Note: the PDK is modified. The flow below ran on ASAP7 with modified .lib files, in which the cells' delays, pin capacitances and power were randomly rescaled. The results are therefore not those of the original ASAP7. The other PDK files (.lef, .gds, wire RC) are unchanged.

`src/rtl/bram1_req_server_pkg.sv`:
```
`default_nettype none
// ============================================================================
// Module   : bram1_req_server_pkg
// Purpose  : Read-latency, response-depth and width helpers shared by the
//            BRAM request server and its response FIFO.
// Revision : 1.0
// ============================================================================
package bram1_req_server_pkg;

    function automatic int rd_latency(input int pipelined);
        return 1 + pipelined;
    endfunction

    function automatic int rsp_depth(input int pipelined);
        return rd_latency(pipelined) + 2;
    endfunction

    // Never returns 0, so a width derived from it is always legal.
    function automatic int clog2(input int value);
        for (int w = 1; w < 32; w++) begin
            if ((1 << w) >= value) begin
                return w;
            end
        end
        return 32;
    endfunction

endpackage
`default_nettype wire

```
`src/rtl/bram1_rsp_fifo.sv`:
```
`default_nettype none
// ============================================================================
// Module   : bram1_rsp_fifo
// Purpose  : First-word-fall-through response FIFO with occupancy count;
//            the head reads as zero while the FIFO is empty.
// Revision : 1.0
// ============================================================================
module bram1_rsp_fifo
    import bram1_req_server_pkg::*;
#(
    parameter int WIDTH = 2,
    parameter int DEPTH = 3
) (
    input  logic                        CLK,
    input  logic                        RST_N,
    input  logic                        push_i,
    input  logic [WIDTH-1:0]            push_data_i,
    input  logic                        pop_i,
    output logic [WIDTH-1:0]            pop_data_o,
    output logic [clog2(DEPTH+1)-1:0]   count_o
);
    localparam int PW = clog2(DEPTH);
    localparam int CW = clog2(DEPTH + 1);

    logic [WIDTH-1:0] mem_q [DEPTH];
    logic [PW-1:0]    wr_ptr_q;
    logic [PW-1:0]    rd_ptr_q;
    logic [CW-1:0]    count_q;
    logic             w_push;
    logic             w_pop;

    assign w_pop  = pop_i && (count_q != '0);
    assign w_push = push_i && ((count_q != CW'(DEPTH)) || w_pop);

    function automatic logic [PW-1:0] next_ptr(input logic [PW-1:0] ptr);
        return (ptr == PW'(DEPTH - 1)) ? '0 : ptr + 1'b1;
    endfunction

    always_ff @(posedge CLK or negedge RST_N) begin
        if (!RST_N) begin
            wr_ptr_q <= '0;
            rd_ptr_q <= '0;
            count_q  <= '0;
        end else begin
            if (w_push) begin
                wr_ptr_q <= next_ptr(wr_ptr_q);
            end
            if (w_pop) begin
                rd_ptr_q <= next_ptr(rd_ptr_q);
            end
            case ({w_push, w_pop})
                2'b10:   count_q <= count_q + 1'b1;
                2'b01:   count_q <= count_q - 1'b1;
                default: count_q <= count_q;
            endcase
        end
    end

    // Storage needs no reset: the head is masked while empty.
    always_ff @(posedge CLK) begin
        if (w_push) begin
            mem_q[wr_ptr_q] <= push_data_i;
        end
    end

    assign pop_data_o = (count_q != '0) ? mem_q[rd_ptr_q] : '0;
    assign count_o    = count_q;

endmodule
`default_nettype wire

```
`src/rtl/bram1_req_server.sv`:
```
`default_nettype none
// ============================================================================
// Module   : bram1_req_server
// Purpose  : Valid/ready request front end for a single-port BRAM with
//            in-order, credit-protected read responses.
//            Optional write acks: define BRAM1_REQ_SERVER_WRITE_ACK_EN.
// Revision : 1.0
// ============================================================================
module bram1_req_server
    import bram1_req_server_pkg::*;
#(
    parameter int ADDR_WIDTH = 1,
    parameter int DATA_WIDTH = 1,
    parameter int PIPELINED  = 0
) (
    input  logic                  CLK,
    input  logic                  RST_N,
    input  logic                  req_valid,
    output logic                  req_ready,
    input  logic                  req_write,
    input  logic [ADDR_WIDTH-1:0] req_addr,
    input  logic [DATA_WIDTH-1:0] req_data,
    output logic                  rsp_valid,
    input  logic                  rsp_ready,
    output logic [DATA_WIDTH-1:0] rsp_data,
    output logic                  rsp_write,
    output logic                  bram_en,
    output logic                  bram_we,
    output logic [ADDR_WIDTH-1:0] bram_addr,
    output logic [DATA_WIDTH-1:0] bram_di,
    input  logic [DATA_WIDTH-1:0] bram_do
);
    localparam int L   = rd_latency(PIPELINED);
    localparam int D   = rsp_depth(PIPELINED);
    localparam int CW  = clog2(D + 1);
    localparam int CW1 = CW + 1;

    logic [L-1:0]        rd_pipe_q;
    logic [L-1:0]        rd_pipe_d;
    logic                w_track;
    logic [CW-1:0]       w_count;
    logic [CW1-1:0]      w_inflight;
    logic [DATA_WIDTH:0] w_push_data;
    logic [DATA_WIDTH:0] w_pop_data;

    assign bram_en   = req_valid && req_ready;
    assign bram_we   = bram_en && req_write;
    assign bram_addr = req_addr;
    assign bram_di   = req_data;

`ifdef BRAM1_REQ_SERVER_WRITE_ACK_EN
    logic [L-1:0] wr_pipe_q;
    logic [L-1:0] wr_pipe_d;

    assign w_track     = bram_en;
    assign wr_pipe_d   = L'({wr_pipe_q, bram_we});
    // A write leaves the written word on DO, which becomes the ack payload.
    assign w_push_data = {wr_pipe_q[L-1], bram_do};

    always_ff @(posedge CLK or negedge RST_N) begin
        if (!RST_N) begin
            wr_pipe_q <= '0;
        end else begin
            wr_pipe_q <= wr_pipe_d;
        end
    end
`else
    assign w_track     = bram_en && !req_write;
    assign w_push_data = {1'b0, bram_do};
`endif

    assign rd_pipe_d = L'({rd_pipe_q, w_track});

    always_ff @(posedge CLK or negedge RST_N) begin
        if (!RST_N) begin
            rd_pipe_q <= '0;
        end else begin
            rd_pipe_q <= rd_pipe_d;
        end
    end

    always_comb begin
        w_inflight = '0;
        for (int i = 0; i < L; i++) begin
            w_inflight = w_inflight + CW1'(rd_pipe_q[i]);
        end
    end

    // Credit uses registered state only, so no path from rsp_ready/req_*.
    assign req_ready = (w_inflight + CW1'(w_count)) < CW1'(D);

    bram1_rsp_fifo #(
        .WIDTH (DATA_WIDTH + 1),
        .DEPTH (D)
    ) u_rsp_fifo (
        .CLK         (CLK),
        .RST_N       (RST_N),
        .push_i      (rd_pipe_q[L-1]),
        .push_data_i (w_push_data),
        .pop_i       (rsp_valid && rsp_ready),
        .pop_data_o  (w_pop_data),
        .count_o     (w_count)
    );

    assign rsp_valid = (w_count != '0);
    assign rsp_data  = w_pop_data[DATA_WIDTH-1:0];
    assign rsp_write = w_pop_data[DATA_WIDTH];

endmodule
`default_nettype wire

```
`config.mk`:
```
export PLATFORM = asap7
export DESIGN_NAME = bram1_req_server
export DESIGN_NICKNAME = d
export VERILOG_FILES = /design/src/rtl/bram1_req_server_pkg.sv /design/src/rtl/bram1_rsp_fifo.sv /design/src/rtl/bram1_req_server.sv
export SDC_FILE = /design/constraint.sdc
export NUM_CORES = 1
export LEC_CHECK = 0
export ABC_CLOCK_PERIOD_IN_PS = 540
export BUFFER_PORTS_ARGS = -buffer_cell BUFx2_ASAP7_75t_R
export CAP_MARGIN = 20
export CORE_MARGIN = 3
export CORE_UTILIZATION = 40
export CORNER = TC
export CTS_CLUSTER_DIAMETER = 15
export DETAILED_ROUTE_END_ITERATION = 8
export PLACE_DENSITY_LB_ADDON = 0.25
export SLEW_MARGIN = 25
export SYNTH_ARGS = -nofsm -noshare
export SYNTH_HDL_FRONTEND = slang
export SYNTH_SLANG_ARGS = --single-unit
export TC_NLDM_LIB_FILES = /design/modified/asap7sc7p5t_AO_RVT_TT_nldm_211120.lib /design/modified/asap7sc7p5t_INVBUF_RVT_TT_nldm_220122.lib /design/modified/asap7sc7p5t_OA_RVT_TT_nldm_211120.lib /design/modified/asap7sc7p5t_SIMPLE_RVT_TT_nldm_211120.lib /design/modified/asap7sc7p5t_SEQ_RVT_TT_nldm_220123.lib
```
`constraint.sdc`:
```
# times in ps, capacitances in fF
create_clock -name CLK -period 540 [get_ports CLK]
set_clock_uncertainty 20 [all_clocks]
set_input_delay 81 -clock CLK [delete_from_list [all_inputs] [get_ports CLK]]
set_output_delay 81 -clock CLK [all_outputs]
set_load 1 [all_outputs]
```
`asap7_excerpts/config.mk`:
```
# From asap7/config.mk (excerpt)
# The design's config.mk overrides what is set with ?=.
export DONT_USE_CELLS          = *x1p*_ASAP7* *xp*_ASAP7*
export DONT_USE_CELLS          += SDF* ICG*
export IO_PLACER_H             ?= M4
export IO_PLACER_V             ?= M5
export MIN_ROUTING_LAYER       ?= M2
export MIN_CLK_ROUTING_LAYER   ?= M4
export MAX_ROUTING_LAYER       ?= M7
```
`asap7_excerpts/tech.lef`:
```
# From asap7/lef/asap7_tech_1x_201209.lef (excerpt)
LAYER M2
  TYPE ROUTING ;
  DIRECTION HORIZONTAL ;
  WIDTH 0.018 ;
  PITCH 0.045 0.036 ;
END M2
LAYER M3
  TYPE ROUTING ;
  DIRECTION VERTICAL ;
  PITCH 0.036 ;
  WIDTH 0.018 ;
END M3
LAYER M4
  TYPE ROUTING ;
  DIRECTION HORIZONTAL ;
  PITCH 0.048 ;
  WIDTH 0.024 ;
END M4
LAYER M5
  TYPE ROUTING ;
  DIRECTION VERTICAL ;
  PITCH 0.048 ;
  WIDTH 0.024 ;
END M5
LAYER M6
  TYPE ROUTING ;
  DIRECTION HORIZONTAL ;
  PITCH 0.064 ;
  WIDTH 0.032 ;
END M6
LAYER M7
  TYPE ROUTING ;
  DIRECTION VERTICAL ;
  PITCH 0.064 ;
  WIDTH 0.032 ;
  TYPE ROUTING ;
  DIRECTION VERTICAL ;
END M7
# From asap7/lef/asap7sc7p5t_28_R_1x_220121a.lef (excerpt)
SITE asap7sc7p5t
  CLASS CORE ;
  SIZE 0.054 BY 0.270 ;
END asap7sc7p5t
```
`asap7_excerpts/setRC.tcl`:
```
# From asap7/setRC.tcl (excerpt)
# Resistance in kohm and capacitance in fF, per um of wire. Final timing uses extracted values instead.
set_layer_rc -layer M2 -resistance 4.62311E-02 -capacitance 1.84542E-01
set_layer_rc -layer M3 -resistance 3.63251E-02 -capacitance 1.53955E-01
set_layer_rc -layer M4 -resistance 2.03083E-02 -capacitance 1.89434E-01
set_layer_rc -layer M5 -resistance 1.93005E-02 -capacitance 1.71593E-01
set_layer_rc -layer M6 -resistance 1.18619E-02 -capacitance 1.76146E-01
set_layer_rc -layer M7 -resistance 1.25311E-02 -capacitance 1.47030E-01
set_wire_rc -signal -resistance 3.23151E-02 -capacitance 1.73323E-01
set_wire_rc -clock -resistance 5.13971E-02 -capacitance 1.44549E-01
```
`asap7_excerpts/modified/cells.lib`:
```
/* Modified .lib (not the original ASAP7 values) */
/* An excerpt, not the whole library; the values are the modified ones that the flow read. It holds,
   for a selection of cell families, the type with the most total area after synthesis of the first
   run. It also covers part of the worst setup path after layout of the first run. Some of that
   path's arcs have their delay table, with only the index points near the path's slews and loads.
   Further tables are examples, with their first few index points only. Units and nominal
   conditions, the same in each file, are given once. Everything else is left out. */
/* /design/modified/asap7sc7p5t_AO_RVT_TT_nldm_211120.lib (modified) */
library (asap7sc7p5t_AO_RVT_TT_nldm_211120) {
  delay_model : table_lookup;
  capacitive_load_unit (1,ff);
  leakage_power_unit : "1pW";
  time_unit : "1ps";
  voltage_unit : "1V";
  nom_voltage : 0.7;
  lu_table_template (delay_template_7x7_x1) {
    variable_1 : input_net_transition;
    variable_2 : total_output_net_capacitance;
  }
  power_lut_template (power_template_7x7_x1) {
    variable_1 : input_transition_time;
    variable_2 : total_output_net_capacitance;
  }
  cell (AO21x1_ASAP7_75t_R) {
    area : 0.08748;
    leakage_power () {
      value : 190.493;
    }
    pin (Y) {
      direction : output;
      function : "(A1 * A2) + (B)";
      timing () {
        related_pin : "A1";
        timing_sense : positive_unate;
        timing_type : combinational;
        cell_fall (delay_template_7x7_x1) {
          index_1 ("40, 80, 160");
          index_2 ("0.72, 1.44, 2.88");
          values ( \
            "47.5722, 52.5538, 61.05", \
            "59.5064, 64.699, 73.336", \
            "76.2418, 81.7686, 90.7174" \
          );
        }
      }
      internal_power () {
        related_pin : "B";
        when : "(!A1 * !A2)";
        rise_power (power_template_7x7_x1) {
          index_1 ("5, 10");
          index_2 ("0.72, 1.44");
          values ( \
            "0.107136, 0.111434", \
            "0.102727, 0.106781" \
          );
        }
      }
    }
    pin (A1) {
      direction : input;
      capacitance : 0.533784;
      rise_capacitance : 0.533784;
      fall_capacitance : 0.52558;
    }
    pin (A2) {
      direction : input;
      capacitance : 0.547219;
      rise_capacitance : 0.547219;
      fall_capacitance : 0.546826;
    }
    pin (B) {
      direction : input;
      capacitance : 0.547908;
      rise_capacitance : 0.54193;
      fall_capacitance : 0.547908;
    }
  }
}
/* /design/modified/asap7sc7p5t_INVBUF_RVT_TT_nldm_220122.lib (modified) */
library (asap7sc7p5t_INVBUF_RVT_TT_nldm_211120) {
  lu_table_template (delay_template_7x7_x1) {
    variable_1 : input_net_transition;
    variable_2 : total_output_net_capacitance;
  }
  power_lut_template (power_template_7x7_x1) {
    variable_1 : input_transition_time;
    variable_2 : total_output_net_capacitance;
  }
  cell (BUFx2_ASAP7_75t_R) {
    area : 0.0729;
    pin (Y) {
      direction : output;
      function : "A";
      timing () {
        related_pin : "A";
        timing_sense : positive_unate;
        timing_type : combinational;
        cell_fall (delay_template_7x7_x1) {
          index_1 ("10, 20, 40");
          index_2 ("1.44, 2.88");
          values ( \
            "33.8592, 39.0175", \
            "40.0416, 45.0561", \
            "50.8558, 56.1483" \
          );
        }
      }
    }
    pin (A) {
      direction : input;
      capacitance : 0.491537;
      rise_capacitance : 0.491537;
      fall_capacitance : 0.491492;
    }
  }
  cell (BUFx6f_ASAP7_75t_R) {
    area : 0.1458;
    leakage_power () {
      value : 871.749;
    }
    pin (Y) {
      direction : output;
      function : "A";
      internal_power () {
        related_pin : "A";
        rise_power (power_template_7x7_x1) {
          index_1 ("5, 10, 20");
          index_2 ("2.88, 5.76");
          values ( \
            "0.881265, 0.921186", \
            "0.863123, 0.900177", \
            "0.837711, 0.868593" \
          );
        }
      }
    }
    pin (A) {
      direction : input;
      capacitance : 1.10664;
      rise_capacitance : 1.10555;
      fall_capacitance : 1.10664;
    }
  }
  cell (INVx1_ASAP7_75t_R) {
    area : 0.04374;
    leakage_power () {
      value : 102.318;
    }
    pin (Y) {
      direction : output;
      function : "!A";
      timing () {
        related_pin : "A";
        timing_sense : negative_unate;
        timing_type : combinational;
        cell_rise (delay_template_7x7_x1) {
          index_1 ("5, 10, 20");
          index_2 ("0.72, 1.44, 2.88");
          values ( \
            "11.8112, 16.8285, 26.6341", \
            "14.8759, 19.8632, 29.6051", \
            "19.8244, 26.1093, 36.1915" \
          );
        }
      }
    }
    pin (A) {
      direction : input;
      capacitance : 0.669522;
      rise_capacitance : 0.669522;
      fall_capacitance : 0.669219;
    }
  }
}
/* /design/modified/asap7sc7p5t_OA_RVT_TT_nldm_211120.lib (modified) */
library (asap7sc7p5t_OA_RVT_TT_nldm_211120) {
  lu_table_template (delay_template_7x7_x1) {
    variable_1 : input_net_transition;
    variable_2 : total_output_net_capacitance;
  }
  cell (OA21x2_ASAP7_75t_R) {
    area : 0.10206;
    leakage_power () {
      value : 357.422;
    }
    pin (Y) {
      direction : output;
      function : "(A1 * B) + (A2 * B)";
      timing () {
        related_pin : "A1";
        timing_sense : positive_unate;
        timing_type : combinational;
        cell_rise (delay_template_7x7_x1) {
          index_1 ("5, 10, 20");
          index_2 ("1.44, 2.88");
          values ( \
            "24.8212, 29.161", \
            "26.6109, 30.9477", \
            "30.5063, 34.7773" \
          );
        }
      }
    }
    pin (A1) {
      direction : input;
      capacitance : 0.532497;
      rise_capacitance : 0.525259;
      fall_capacitance : 0.532497;
    }
    pin (A2) {
      direction : input;
      capacitance : 0.561495;
      rise_capacitance : 0.560567;
      fall_capacitance : 0.561495;
    }
    pin (B) {
      direction : input;
      capacitance : 0.549748;
      rise_capacitance : 0.549748;
      fall_capacitance : 0.542507;
    }
  }
}
/* /design/modified/asap7sc7p5t_SIMPLE_RVT_TT_nldm_211120.lib (modified) */
library (asap7sc7p5t_SIMPLE_RVT_TT_nldm_211120) {
  lu_table_template (delay_template_7x7_x1) {
    variable_1 : input_net_transition;
    variable_2 : total_output_net_capacitance;
  }
  cell (AND2x2_ASAP7_75t_R) {
    area : 0.08748;
    pin (Y) {
      direction : output;
      function : "(A * B)";
      timing () {
        related_pin : "B";
        timing_sense : positive_unate;
        timing_type : combinational;
        cell_fall (delay_template_7x7_x1) {
          index_1 ("20, 40, 80");
          index_2 ("1.44, 2.88, 5.76");
          values ( \
            "37.0462, 41.7451, 49.8157", \
            "46.8656, 51.7276, 59.7732", \
            "60.696, 65.8757, 74.3859" \
          );
        }
      }
    }
    pin (A) {
      direction : input;
      capacitance : 0.362494;
      rise_capacitance : 0.362494;
      fall_capacitance : 0.352577;
    }
    pin (B) {
      direction : input;
      capacitance : 0.394741;
      rise_capacitance : 0.394519;
      fall_capacitance : 0.394741;
    }
  }
  cell (AND4x1_ASAP7_75t_R) {
    area : 0.10206;
    leakage_power () {
      value : 185.177;
    }
    pin (Y) {
      direction : output;
      function : "(A * B * C * D)";
    }
    pin (A) {
      direction : input;
      capacitance : 0.445965;
      rise_capacitance : 0.445097;
      fall_capacitance : 0.445965;
    }
    pin (B) {
      direction : input;
      capacitance : 0.414391;
      rise_capacitance : 0.414391;
      fall_capacitance : 0.405877;
    }
    pin (C) {
      direction : input;
      capacitance : 0.411978;
      rise_capacitance : 0.411978;
      fall_capacitance : 0.402067;
    }
    pin (D) {
      direction : input;
      capacitance : 0.425834;
      rise_capacitance : 0.425834;
      fall_capacitance : 0.416102;
    }
  }
  cell (NAND2x1_ASAP7_75t_R) {
    area : 0.08748;
    leakage_power () {
      value : 185.208;
    }
    pin (Y) {
      direction : output;
      function : "(!A) + (!B)";
      timing () {
        related_pin : "A";
        timing_sense : negative_unate;
        timing_type : combinational;
        cell_rise (delay_template_7x7_x1) {
          index_1 ("5, 10, 20");
          index_2 ("0.72, 1.44, 2.88");
          values ( \
            "13.4902, 17.3437, 24.8596", \
            "15.7203, 19.7002, 27.1911", \
            "20.4759, 24.3809, 31.9645" \
          );
        }
      }
    }
    pin (A) {
      direction : input;
      capacitance : 0.841656;
      rise_capacitance : 0.841656;
      fall_capacitance : 0.810875;
    }
    pin (B) {
      direction : input;
      capacitance : 0.841781;
      rise_capacitance : 0.840517;
      fall_capacitance : 0.841781;
    }
  }
  cell (NOR3x1_ASAP7_75t_R) {
    area : 0.16038;
    leakage_power () {
      value : 176.13;
    }
    pin (Y) {
      direction : output;
      function : "(!A * !B * !C)";
      timing () {
        related_pin : "A";
        timing_sense : negative_unate;
        timing_type : combinational;
        cell_rise (delay_template_7x7_x1) {
          index_1 ("5, 10");
          index_2 ("0.72, 1.44");
          values ( \
            "14.0199, 18.5912", \
            "16.0805, 20.7785" \
          );
        }
      }
    }
    pin (A) {
      direction : input;
      capacitance : 1.07899;
      rise_capacitance : 1.07899;
      fall_capacitance : 1.07646;
    }
    pin (B) {
      direction : input;
      capacitance : 1.04813;
      rise_capacitance : 1.00612;
      fall_capacitance : 1.04813;
    }
    pin (C) {
      direction : input;
      capacitance : 1.01286;
      rise_capacitance : 0.966411;
      fall_capacitance : 1.01286;
    }
  }
  cell (OR3x1_ASAP7_75t_R) {
    area : 0.08748;
    leakage_power () {
      value : 127.435;
    }
    pin (Y) {
      direction : output;
      function : "(A) + (B) + (C)";
      timing () {
        related_pin : "A";
        timing_sense : positive_unate;
        timing_type : combinational;
        cell_rise (delay_template_7x7_x1) {
          index_1 ("5, 10");
          index_2 ("0.72, 1.44");
          values ( \
            "16.897, 20.7835", \
            "19.0251, 22.9043" \
          );
        }
      }
    }
    pin (A) {
      direction : input;
      capacitance : 0.449547;
      rise_capacitance : 0.449547;
      fall_capacitance : 0.447953;
    }
    pin (B) {
      direction : input;
      capacitance : 0.420327;
      rise_capacitance : 0.411725;
      fall_capacitance : 0.420327;
    }
    pin (C) {
      direction : input;
      capacitance : 0.420544;
      rise_capacitance : 0.411139;
      fall_capacitance : 0.420544;
    }
  }
  cell (TIEHIx1_ASAP7_75t_R) {
    area : 0.04374;
    leakage_power () {
      value : 1.66598;
    }
    pin (H) {
      direction : output;
      function : "1";
    }
  }
}
/* /design/modified/asap7sc7p5t_SEQ_RVT_TT_nldm_220123.lib (modified) */
library (asap7sc7p5t_SEQ_RVT_TT_nldm_220123) {
  lu_table_template (delay_template_7x7) {
    variable_1 : input_net_transition;
    variable_2 : total_output_net_capacitance;
  }
  power_lut_template (passive_power_template_7x1) {
    variable_1 : input_transition_time;
  }
  cell (DFFASRHQNx1_ASAP7_75t_R) {
    area : 0.37908;
    leakage_power () {
      value : 669.448;
    }
    pin (QN) {
      direction : output;
      function : "IQN";
      timing () {
        related_pin : "CLK";
        timing_sense : non_unate;
        timing_type : rising_edge;
        cell_fall (delay_template_7x7) {
          index_1 ("20, 40, 80");
          index_2 ("5.76, 11.52, 23.04");
          values ( \
            "105.457, 132.052, 179.744", \
            "112.434, 139.047, 186.702", \
            "122.55, 149.167, 196.834" \
          );
        }
      }
    }
    pin (CLK) {
      direction : input;
      capacitance : 0.41198;
      rise_capacitance : 0.41198;
      fall_capacitance : 0.410375;
      internal_power () {
        when : "(!D * !RESETN * !SETN * !QN)";
        rise_power (passive_power_template_7x1) {
          index_1 ("5, 10, 20");
          values ( \
            "0.347118, 0.34334, 0.336996" \
          );
        }
      }
    }
    pin (D) {
      direction : input;
      capacitance : 0.499894;
      rise_capacitance : 0.499894;
      fall_capacitance : 0.497292;
    }
    pin (RESETN) {
      direction : input;
      capacitance : 0.658413;
      rise_capacitance : 0.658413;
      fall_capacitance : 0.656218;
    }
    pin (SETN) {
      direction : input;
      capacitance : 0.960711;
      rise_capacitance : 0.958744;
      fall_capacitance : 0.960711;
    }
    ff (IQN,IQNN) {
      clear : "!SETN";
      clocked_on : "CLK";
      next_state : "!D";
      preset : "!RESETN";
    }
  }
}
```
# results with the modified .lib
The excerpt's cells in the synthesized netlist of the first run:

Cells by type
* DFFASRHQNx1: count 7, area 2.654 µm²
* AO21x1: count 6, area 0.525 µm²
* BUFx6f: count 3, area 0.437 µm²
* BUFx2: count 5, area 0.364 µm²
* INVx1: count 8, area 0.350 µm²
* NAND2x1: count 4, area 0.350 µm²
* AND4x1: count 3, area 0.306 µm²
* OA21x2: count 3, area 0.306 µm²
* OR3x1: count 3, area 0.262 µm²
* NOR3x1: count 1, area 0.160 µm²
* AND2x2: count 1, area 0.087 µm²
* TIEHIx1: count 1, area 0.044 µm²
* types not in the excerpt (17): count 24, area 3.106 µm²
* total: count 69, area 8.952 µm²

Cell delays on the worst setup path of the routed design of the first run:

Extracted parasitics: loads include the wires, and delays are computed at the effective capacitance, not at the whole load.

* kind: register -> output
* launch clock arrival: 69.3 ps

Arc by arc
* DFFASRHQNx1: timing arc CLK to QN, edge in and out rise to fall, input wire delay 0.0 ps, input transition 32.9 ps, fanout 10, load 9.35 fF, cell delay 125.9 ps, arrival at the output 195.2 ps
* AO21x1: timing arc A1 to Y, edge in and out fall to fall, input wire delay 0.9 ps, input transition 103.0 ps, fanout 4, load 2.02 fF, cell delay 73.0 ps, arrival at the output 269.1 ps
* AND2x2: timing arc B to Y, edge in and out fall to fall, input wire delay 0.2 ps, input transition 32.7 ps, fanout 1, load 0.52 fF, cell delay 40.2 ps, arrival at the output 309.6 ps
* BUFx2: timing arc A to Y, edge in and out fall to fall, input wire delay 0.0 ps, input transition 11.4 ps, fanout 1, load 1.36 fF, cell delay 34.4 ps, arrival at the output 344.0 ps

* data arrival time: 344.2 ps
* data required time: 439.0 ps
* path slack: 94.8 ps

# results with the modified .lib
==> flow_summary.ini, run 1 <==
[status]
outcome = finished clean

[synth]
synth_cell_type_count = 29
synth_common_cells = 8 x INVx1, 7 x DFFASRHQNx1, 6 x AO21x1
synth_flop_cell = DFFASRHQNx1
post_synth_instance_area_um2 = 8.95
postSynthAreaPerCell_um2 = 0.130
synthesis.yosys.warnings = 1
post-synth-top-count-cell = INVx1
synth-seq-area-share_pct = 39.4
synth_top_area_share_pct = 29.6
ys_seq_elements = 10
synth_largest_area_cell = DFFASRHQNx1
netlist_top_cells_area = DFFASRHQNx1 30%, DFFHQNx1 9.8%, AO21x1 5.9%, BUFx6f 4.9%, BUFx2 4.1%
postSynthCellCount = 69
fraction_of_registers_with_async_set_or_reset_after_synthesis_pct = 70.0

[placed_design]
globalplace.congestion = 0.442
place.detailed.hpwl_um = 138
port-buffer-count = 10
place_ws_ps = 177

[cts]
cts_made_buffers = 3
clock_latency_ps = 69
clock_tree.htree_level_count = 1
post_cts_setup_buffers = 0
cts_resized = 0
tritoncts_clock_tree = done
cts_hold_repair.buffers = 1
cts.sinks = 10
cts.root.buffer_cell = BUFx2
clk_transition_reported_paths_ps = 33
cts_buffer_depth = 2

[sta]
maxSlewViolCount = 0
timing_worst_slew_pin_value_ps = 119
final.period_utilization_pct = 82.4
achievable-frequency_mhz = 2250
report.final.setup_viol = 0
slew_headroom_pct = 62.7
tns_ps = 0
grt_setup_unrepaired = no
finalWorstPathRequiredPeriod_ps = 445
timing.final.ws_setup_ps = 94.8
finalHoldWorstSlack_ps = 14.1
report.final.hold_viol_count = 0

[power_and_ir_drop]
peakVddDrop_uv = 2920
cellLeakagePower_nw = 13.3
cellPowerDensity_nw_per_um2 = 10800

[grt]
overflow = 0
grt_first_pass_wirelength_um = 266
globalRouteTotalUtil_pct = 1.91
first_global_vias = 569
largest_net_degree_at_the_start_of_global_routing = 12

[detailed_routing]
detail_route.drc_violations = 0
avgRoutedWirePerCell_um = 1.47
finalWirelength_um = 165
iteration_0_drc_markers = 6
vias_per_cell = 5.23
drt.antenna.violating_nets = 0
wl_m2_um = 58
firstDrtPassIters = 2
routed-wl-m3_um = 73
total_number_of_vias = 586
m4RoutedLength_um = 13

[floorplanning]
boundaryPins = 16
die_h_um = 10.7
rows = 16
initial_core_util_pct = 44.1
die_footprint_um2 = 115
core-area_um2 = 20.3
die_w_um = 10.7

[worst_setup_path]
crit-reg2reg-capture = u_rsp_fifo.mem_q[0]
timing.reg2reg.setup_slack_ps = 212
r2r-start = u_rsp_fifo.count_o[0]
crit_end = bram_en
critical_path_required_ps = 439
rr_worst_depth = 4
cp-start-kind = flop
endpoint_kind = output port
path_max_fanout = 10
crit_type = flop to output port
cp_data_arrival_time_ps = 344
critical_path.startpoint = u_rsp_fifo.count_o[0]

[min_path]
hold_path_class = input pin to asynchronous set/reset pin

[final_layout]
flow.area_growth_from_synthesis_pct = 15.1
utilization_pct = 50.8
post_route_cells_drive_above_1_share_pct = 36.3
num-fill-cells = 116
diodes = 0
finish.net_count = 89

[flow_run]
max_cap_violations = 0
## cells by family after synthesis
family,count (synthesis),share of synthesized area (%)
compound gates,17,20.4
buf+inv,19,15.5
flops,10,39.4
other cells,2,0.977
simple gates,21,23.8
## final cells by class
class | count | area, um^2 | area share (%)
repair buffers | 11 | 0.802 | 7.78
flip-flops and latches | 10 | 3.53 | 34.2
multi-input cells | 38 | 3.95 | 38.3
tie cells | 8 | 0.350 | 3.39
inverters | 9 | 0.408 | 3.96
well taps | 32 | 0.933 | 9.05
clock buffers | 4 | 0.335 | 3.25
## how the worst min path moves through the flow
stage / end / slack [ps] / cells after the start
after detailed placement: u_rsp_fifo.wr_ptr_q[0] / 53 / 1
after global placement: u_rsp_fifo.wr_ptr_q[0] / 53 / 1
after CTS: u_rsp_fifo.rd_ptr_q[0] / 14 / 2
after floorplan: rd_pipe_q / 35 / 0
after global routing: u_rsp_fifo.count_o[1] / 14 / 2
final: u_rsp_fifo.count_o[1] / 14 / 2
## registers in the layout, summed over array words and instances, names as in the netlist
register             cells
rd_pipe_q                1
u_rsp_fifo.wr_ptr_q      2
u_rsp_fifo.mem_q         3
u_rsp_fifo.rd_ptr_q      2
u_rsp_fifo.count_o       2
## metal layers
metal / share of wire [%] / GRT usage (%) / up-vias
M7: 0 / 0 / -
M6: 0 / 0 / 0
M5: 12 / 1.75 / 0
M4: 7.9 / 1.06 / 13
M3: 44 / 3.03 / 25
M2: 35 / 3.72 / 311
M1: - / - / 237
## per-stage QoR
step                      instance area (um^2)  total power [mW]  cells
after floorplan                           9.21            0.0865     75
after global placement                    9.90            0.0885    107
after detailed placement                  9.90            0.0890    107
after CTS                                 10.3             0.111    112
after global routing                      10.3             0.115    112
final                                     10.3             0.111    112
## cells in the final DEF, fill, tap and decap left out
cell	netlist	final
AND2x2	1	1
AND2x4	1	1
AND3x1	2	2
AND4x1	3	3
AND4x2	1	1
AO21x1	6	6
AO21x2	2	2
AOI21x1	2	2
AOI221x1	1	1
BUFx2	5	14
BUFx4f	0	1
DFFASRHQNx1	7	7
DFFHQNx1	3	3
INVx1	8	8
INVx2	1	1
NAND2x1	4	4
NAND2x2	1	1
NOR2x1	1	1
NOR3x1	1	1
OA211x2	2	2
OA21x2	3	3
OAI21x1	1	1
OR2x2	1	1
OR3x1	3	3
OR3x2	1	1
OR4x1	1	1
TIEHIx1	1	7
TIELOx1	1	1
## where the power goes
part	total (mW)	leakage, nW	switching (mW)	internal, mW
Sequential	0.0521	4.20	0.00955	0.0425
Clock	0.0231	0.726	0.00740	0.0157
Combinational	0.0358	8.36	0.0133	0.0225
## worst max-delay path: stages, from the launching register on
cell and delay, ps:
DFFASRHQNx1 126, AO21x1 73, AND2x2 40, BUFx2 34
Power figures use the tool's default switching activity.
==> run 2, diff against run 1 <==
--- a/config.mk
+++ b/config.mk
@@ -5,7 +5,7 @@
 export SDC_FILE = /design/constraint.sdc
 export NUM_CORES = 1
 export LEC_CHECK = 0
-export ABC_CLOCK_PERIOD_IN_PS = 540
+export ABC_CLOCK_PERIOD_IN_PS = 380
 export BUFFER_PORTS_ARGS = -buffer_cell BUFx2_ASAP7_75t_R
 export CAP_MARGIN = 20
 export CORE_MARGIN = 3
==> constraint.sdc (replaced) <==
# times in ps, capacitances in fF
create_clock -name CLK -period 380 [get_ports CLK]
set_clock_uncertainty 20 [all_clocks]
set_input_delay 57 -clock CLK [delete_from_list [all_inputs] [get_ports CLK]]
set_output_delay 57 -clock CLK [all_outputs]
set_load 1 [all_outputs]
# results with the modified .lib
==> run 2 against run 1 <==
Against the previous run:
- sequential cell count unchanged
- non-clock buffer count up 9
- wire length up 3.6%
- register-to-register slack worse by 180 ps
- largest cell class unchanged
- setup slack worse by 95 ps
- worst hold slack worse by 11 ps
- global-route usage up 0.055 points
- total power up 55%
- largest power group is now combinational cells
- critical path type unchanged
- highest routed layer unchanged
- critical path depth up 1
- via count up 6.5%
==> flow_summary.ini, run 2 (same netlist as run 1, synthesis figures left out) <==
[power_and_ir_drop]
cellPowerDensity_nw_per_um2 = 15500
cellLeakagePower_nw = 16.4
peakVddDrop_uv = 5040

[sta]
grt_setup_unrepaired = yes
maxSlewViolCount = 0
report.final.setup_viol = 0
timing_worst_slew_pin_value_ps = 65.0
achievable-frequency_mhz = 2630
finalWorstPathRequiredPeriod_ps = 380
final.period_utilization_pct = 100
slew_headroom_pct = 79.7
report.final.hold_viol_count = 0
tns_ps = 0

[floorplanning]
die_h_um = 10.7
die_w_um = 10.7
core-area_um2 = 20.3
boundaryPins = 16
die_footprint_um2 = 115
initial_core_util_pct = 44.1
rows = 16

[worst_setup_path]
critical_path_required_ps = 303
timing.critical_path.slowest_stage_cell = DFFASRHQNx1
path_cells = OR2x2 > OA211x2 > AOI221x1 > BUFx3
endpoint_kind = output port
cp-start-kind = flop
path_max_fanout = 3
cp_data_arrival_time_ps = 303
crit_type = flop to output port
rr_worst_depth = 6
cp_slowest_stage_delay_ps = 89

[grt]
grt_first_pass_wirelength_um = 277
first_global_vias = 614
overflow = 0
largest_net_degree_at_the_start_of_global_routing = 12
globalRouteTotalUtil_pct = 1.96

[detailed_routing]
drt.antenna.violating_nets = 0
avgRoutedWirePerCell_um = 1.41
vias_per_cell = 5.16
firstDrtPassIters = 2
finalWirelength_um = 171
detail_route.drc_violations = 0
m4RoutedLength_um = 16
routed-wl-m3_um = 77
iteration_0_drc_markers = 4
wl_m2_um = 59
total_number_of_vias = 624

[final_layout]
flow.area_growth_from_synthesis_pct = 24.6
largest_register = u_rsp_fifo.mem_q
layout.cells.most_common = BUFx2
post_route_cells_drive_above_1_share_pct = 43.8
final_cells = 121
layout_common_cells = 15 x BUFx2, 7 x INVx1, 7 x BUFx3, 7 x DFFASRHQNx1, 7 x TIEHIx1
largest_reg_flops = 3
diodes = 0
finish.net_count = 98

[min_path]
hold-path-cell-count = 2
hold_path_class = input pin to flop

[cts]
cts.root.buffer_cell = BUFx2
cts_made_buffers = 3
clk_transition_reported_paths_ps = 32
clock_latency_ps = 69
cts_buffer_depth = 2
cts.sinks = 10
clock_tree.htree_level_count = 1
tritoncts_clock_tree = done

[placed_design]
port-buffer-count = 10
placedCellCount = 108
globalplace.congestion = 0.442
place.detailed.hpwl_um = 139

[status]
outcome = finished clean

[flow_run]
max_cap_violations = 0
## run 2: cell types whose count changed in the layout (fill, tap and decap cells not counted), sizes merged
cell,previous run,this run
BUF,15,24
## run 2: worst paths after layout
| check | startpoint | end | slack, ps |
|---|---|---|---|
| worst max-delay path | u_rsp_fifo.rd_ptr_q[0] | rsp_data | 0.1 |
| worst min-delay path | bram_do | u_rsp_fifo.mem_q[0] | 3 |
| worst max register to register | u_rsp_fifo.count_o[0] | u_rsp_fifo.mem_q[2] | 31 |
| worst min register to register | u_rsp_fifo.wr_ptr_q[0] | u_rsp_fifo.wr_ptr_q[0] | 51 |
| max in group asynchronous | RST_N | u_rsp_fifo.wr_ptr_q[0] | 298 |
| min in group asynchronous | RST_N | u_rsp_fifo.count_o[0] | 19 |
## run 2: metrics by stage
stage | utilization [%] | total power, mW | area (um^2) | hold slack, ps | setup WS [ps]
2_1_floorplan | - | 0.123 | 9.21 | 11.0 | 52.8
3_3_place_gp | 49.2 | 0.128 | 9.99 | 43.9 | 59.3
3_5_place_dp | 49.2 | 0.129 | 9.99 | 44.7 | 56.9
4_1_cts | 55.0 | 0.173 | 11.2 | 1.50 | -4.11
5_1_grt | 55.0 | 0.178 | 11.2 | 0.757 | -11.6
6_report | 55.0 | 0.173 | 11.2 | 2.87 | 0.102
## run 2: area by class of cell
| class | count | area, um^2 |
|---|---|---|
| fill | 114 | 9.14 |
| multi-input combinational | 38 | 3.95 |
| sequential | 10 | 3.53 |
| timing repair buffer | 20 | 1.63 |
| tap | 32 | 0.933 |
| inverter | 9 | 0.423 |
| tie | 8 | 0.350 |
| clock buffer | 4 | 0.335 |
## run 2: power by group
part	switching (mW)	internal [mW]	total, mW
registers	0.00919	0.0604	0.0696
clock network	0.0105	0.0223	0.0329
logic	0.0249	0.0452	0.0701
## run 2: worst max-delay path: cells and delay by family, from the launching register on
kind / cells / cell delay, ps
AO/OA/AOI/OAI: 2 / 67
buffers and inverters: 1 / 39
flip-flops: 1 / 89
AND/OR/NAND/NOR: 1 / 38
## run 2: timing repair
item / CTS / global route
endpoints found under the hold margin: 8 / 0
resized for setup: 2 / 0
setup buffers: 6 / 0
pin swaps: 1 / 0
hold buffers: 3 / 0
setup endpoints to repair: 3 / 1
## run 2: routing by layer
layer	global-route usage [%]	share of wire, %	up-vias
M7	0	0	-
M6	0	0	0
M5	1.54	11	0
M4	1.10	9.4	15
M3	3.60	45	26
M2	3.51	35	328
M1	-	-	255
==> run 3, diff against run 2 <==
--- a/config.mk
+++ b/config.mk
@@ -8,12 +8,16 @@
 export ABC_CLOCK_PERIOD_IN_PS = 380
 export BUFFER_PORTS_ARGS = -buffer_cell BUFx2_ASAP7_75t_R
 export CAP_MARGIN = 20
+export CELL_PAD_IN_SITES_DETAIL_PLACEMENT = 1
+export CELL_PAD_IN_SITES_GLOBAL_PLACEMENT = 1
+export CORE_ASPECT_RATIO = 0.7
 export CORE_MARGIN = 3
-export CORE_UTILIZATION = 40
+export CORE_UTILIZATION = 37
 export CORNER = TC
 export CTS_CLUSTER_DIAMETER = 15
 export DETAILED_ROUTE_END_ITERATION = 8
 export PLACE_DENSITY_LB_ADDON = 0.25
+export SETUP_SLACK_MARGIN = 30.0
 export SLEW_MARGIN = 25
 export SYNTH_ARGS = -nofsm -noshare
 export SYNTH_HDL_FRONTEND = slang
# results with the modified .lib
==> run 3 against run 2 <==
Against the previous run:
- the run now ends with negative setup slack unresolved
- non-clock buffer count rose by 4
- utilization shrank 2.2 points
- register-to-register slack lost 8 ps
- die area increased by 4.4%
- fmax decreased by 2.1%
- sequential power increased by 1%
- critical endpoint unchanged
- highest routed layer unchanged
==> flow_summary.ini, run 3 (same netlist as run 1, synthesis figures left out) <==
[status]
outcome = complete, but fails checks
violations = negative setup slack

[power_and_ir_drop]
p_switching_uw = 47.5
swShare_pct = 25.5
seq_power_share_pct = 37.8
power_frac_comb_pct = 46.7
internal_power_uw = 139
cellPowerDensity_nw_per_um2 = 16000
p_clk_share_pct = 15.5
peakVddDrop_uv = 5940
cellLeakagePower_nw = 18.9
power.total_uw = 187

[worst_setup_path]
endpoint_kind = output port
timing.critical_path.slowest_stage_cell = DFFASRHQNx1
path_cells = OR2x2 > OA211x2 > AOI221x1 > BUFx3
critical_path_required_ps = 303
cp_data_arrival_time_ps = 311
path_max_fanout = 3
cp_slowest_stage_delay_ps = 92
worst_path_dominant_cell_family = flip-flops
cp-start-kind = flop
crit_type = flop to output port
critical_path_buf_inv_count = 1

[cts]
clk_transition_reported_paths_ps = 35
tritoncts_clock_tree = done
cts_made_buffers = 3
cts.root.buffer_cell = BUFx2
clock_tree.htree_level_count = 1
clock_latency_ps = 71
cts.sinks = 10
cts_buffer_depth = 2

[grt]
globalRouteTotalUtil_pct = 2.07
grtUsagem3_pct = 3.82
grtUsagem2_pct = 3.39
first_global_vias = 637
gr-usage-m4_pct = 1.72
grt_first_pass_wirelength_um = 296
busiest_layer = M3
largest_net_degree_at_the_start_of_global_routing = 12
overflow = 0

[sta]
timing.final.ws_setup_ps = -7.90
grt_setup_unrepaired = yes
report.final.hold_viol_count = 0
timing_worst_slew_pin_value_ps = 67.8
finalHoldWorstSlack_ps = 2.00
finalWorstPathRequiredPeriod_ps = 388
achievable-frequency_mhz = 2580
report.final.setup_viol = 2
final.period_utilization_pct = 102
slew_headroom_pct = 78.8
maxSlewViolCount = 0

[placed_design]
globalplace.congestion = 0.454
port-buffer-count = 10
place.detailed.hpwl_um = 140
placedCellCount = 105
dpl-instance-area_um2 = 9.96

[detailed_routing]
vias_per_cell = 5.37
avgRoutedWirePerCell_um = 1.64
finalWirelength_um = 199
firstDrtPassIters = 2
total_number_of_vias = 650
detail_route.drc_violations = 0
drt.antenna.violating_nets = 0
iteration_0_drc_markers = 7

[floorplanning]
die_w_um = 11.9
die_footprint_um2 = 120
die_h_um = 10.1
core-area_um2 = 22.0
boundaryPins = 16
initial_core_util_pct = 40.6
rows = 14

[final_layout]
multi_input_comb_area_um2 = 3.95
layout.cells.most_common = BUFx2
final_cells = 121
largest_reg_flops = 3
largest_register = u_rsp_fifo.mem_q
layout.area.seq_um2 = 3.53
post_route_cells_drive_above_1_share_pct = 46.2
num-fill-cells = 175
layout_common_cells = 12 x BUFx2, 11 x BUFx3, 7 x INVx1, 7 x DFFASRHQNx1, 7 x TIEHIx1
diodes = 0
flow.area_growth_from_synthesis_pct = 30.0
finish.net_count = 102
postLayoutCellArea_um2 = 11.6

[flow_run]
max_cap_violations = 0

[min_path]
hold_path_class = input pin to flop
[run 3: cell count changes in the layout (fill, tap and decap cells not counted), sizes merged]
cell and change:
BUF +4
[run 3: worst paths after layout]
kind / from / to / slack, ps / cells past startpoint
setup reg to reg: u_rsp_fifo.count_o[1] / u_rsp_fifo.mem_q[2] / 23 / 6
hold reg to reg: u_rsp_fifo.wr_ptr_q[0] / u_rsp_fifo.wr_ptr_q[0] / 52 / 1
min in group asynchronous: RST_N / u_rsp_fifo.rd_ptr_q[0] / 18 / 3
hold / removal: req_write / rd_pipe_q / 2 / 3
max in group asynchronous: RST_N / u_rsp_fifo.wr_ptr_q[0] / 296 / 3
setup / recovery: u_rsp_fifo.rd_ptr_q[0] / rsp_data / -8 / 4
[run 3: through the flow]
step / TNS, ps / util (%) / worst slack [ps]
4_1_cts: -13.4 / 51.8 / -7.29
6_report: -10.7 / 52.8 / -7.90
2_1_floorplan: 0 / - / 52.8
3_3_place_gp: 0 / 45.2 / 56.1
3_5_place_dp: 0 / 45.2 / 54.9
5_1_grt: -43.5 / 52.8 / -18.1
[run 3: power groups by stage]
stage	logic, mW	clock network, mW	registers (mW)
after floorplan	0.0539	0	0.0690
after global placement	0.0552	0	0.0741
after detailed placement	0.0555	0	0.0743
after CTS	0.0815	0.0289	0.0708
after global routing	0.0910	0.0301	0.0715
final	0.0871	0.0289	0.0706
[run 3: final cells by class]
class                   count  share of cell area [%]
tie cells                   8                    3.01
inverters                   9                    3.63
well taps                  28                    7.02
multi-input cells          38                    34.0
clock buffers               4                    2.51
repair buffers             24                    19.5
flip-flops and latches     10                    30.3
[run 3: routing by layer]
metal	vias to the layer above	wire (um)
M7	-	0
M6	0	0
M5	0	19
M4	16	17
M3	23	92
M2	348	69
M1	263	-
[run 3: worst reg2reg max path, stage by stage (launching register included)]
cell,delay [ps]
DFFASRHQNx1,91
BUFx3,52
BUFx6f,35
OR3x2,48
AND2x4,37
AND4x1,28
AO21x2,40
[run 3: what timing repair did]
action | 4_1_cts | 5_1_grt
setup buffers | 8 | 2
setup endpoints to repair | 5 | 8
endpoints found under the hold margin | 8 | 0
hold buffers | 3 | 0
gates resized for setup | 9 | 2
pin swaps | 4 | 4
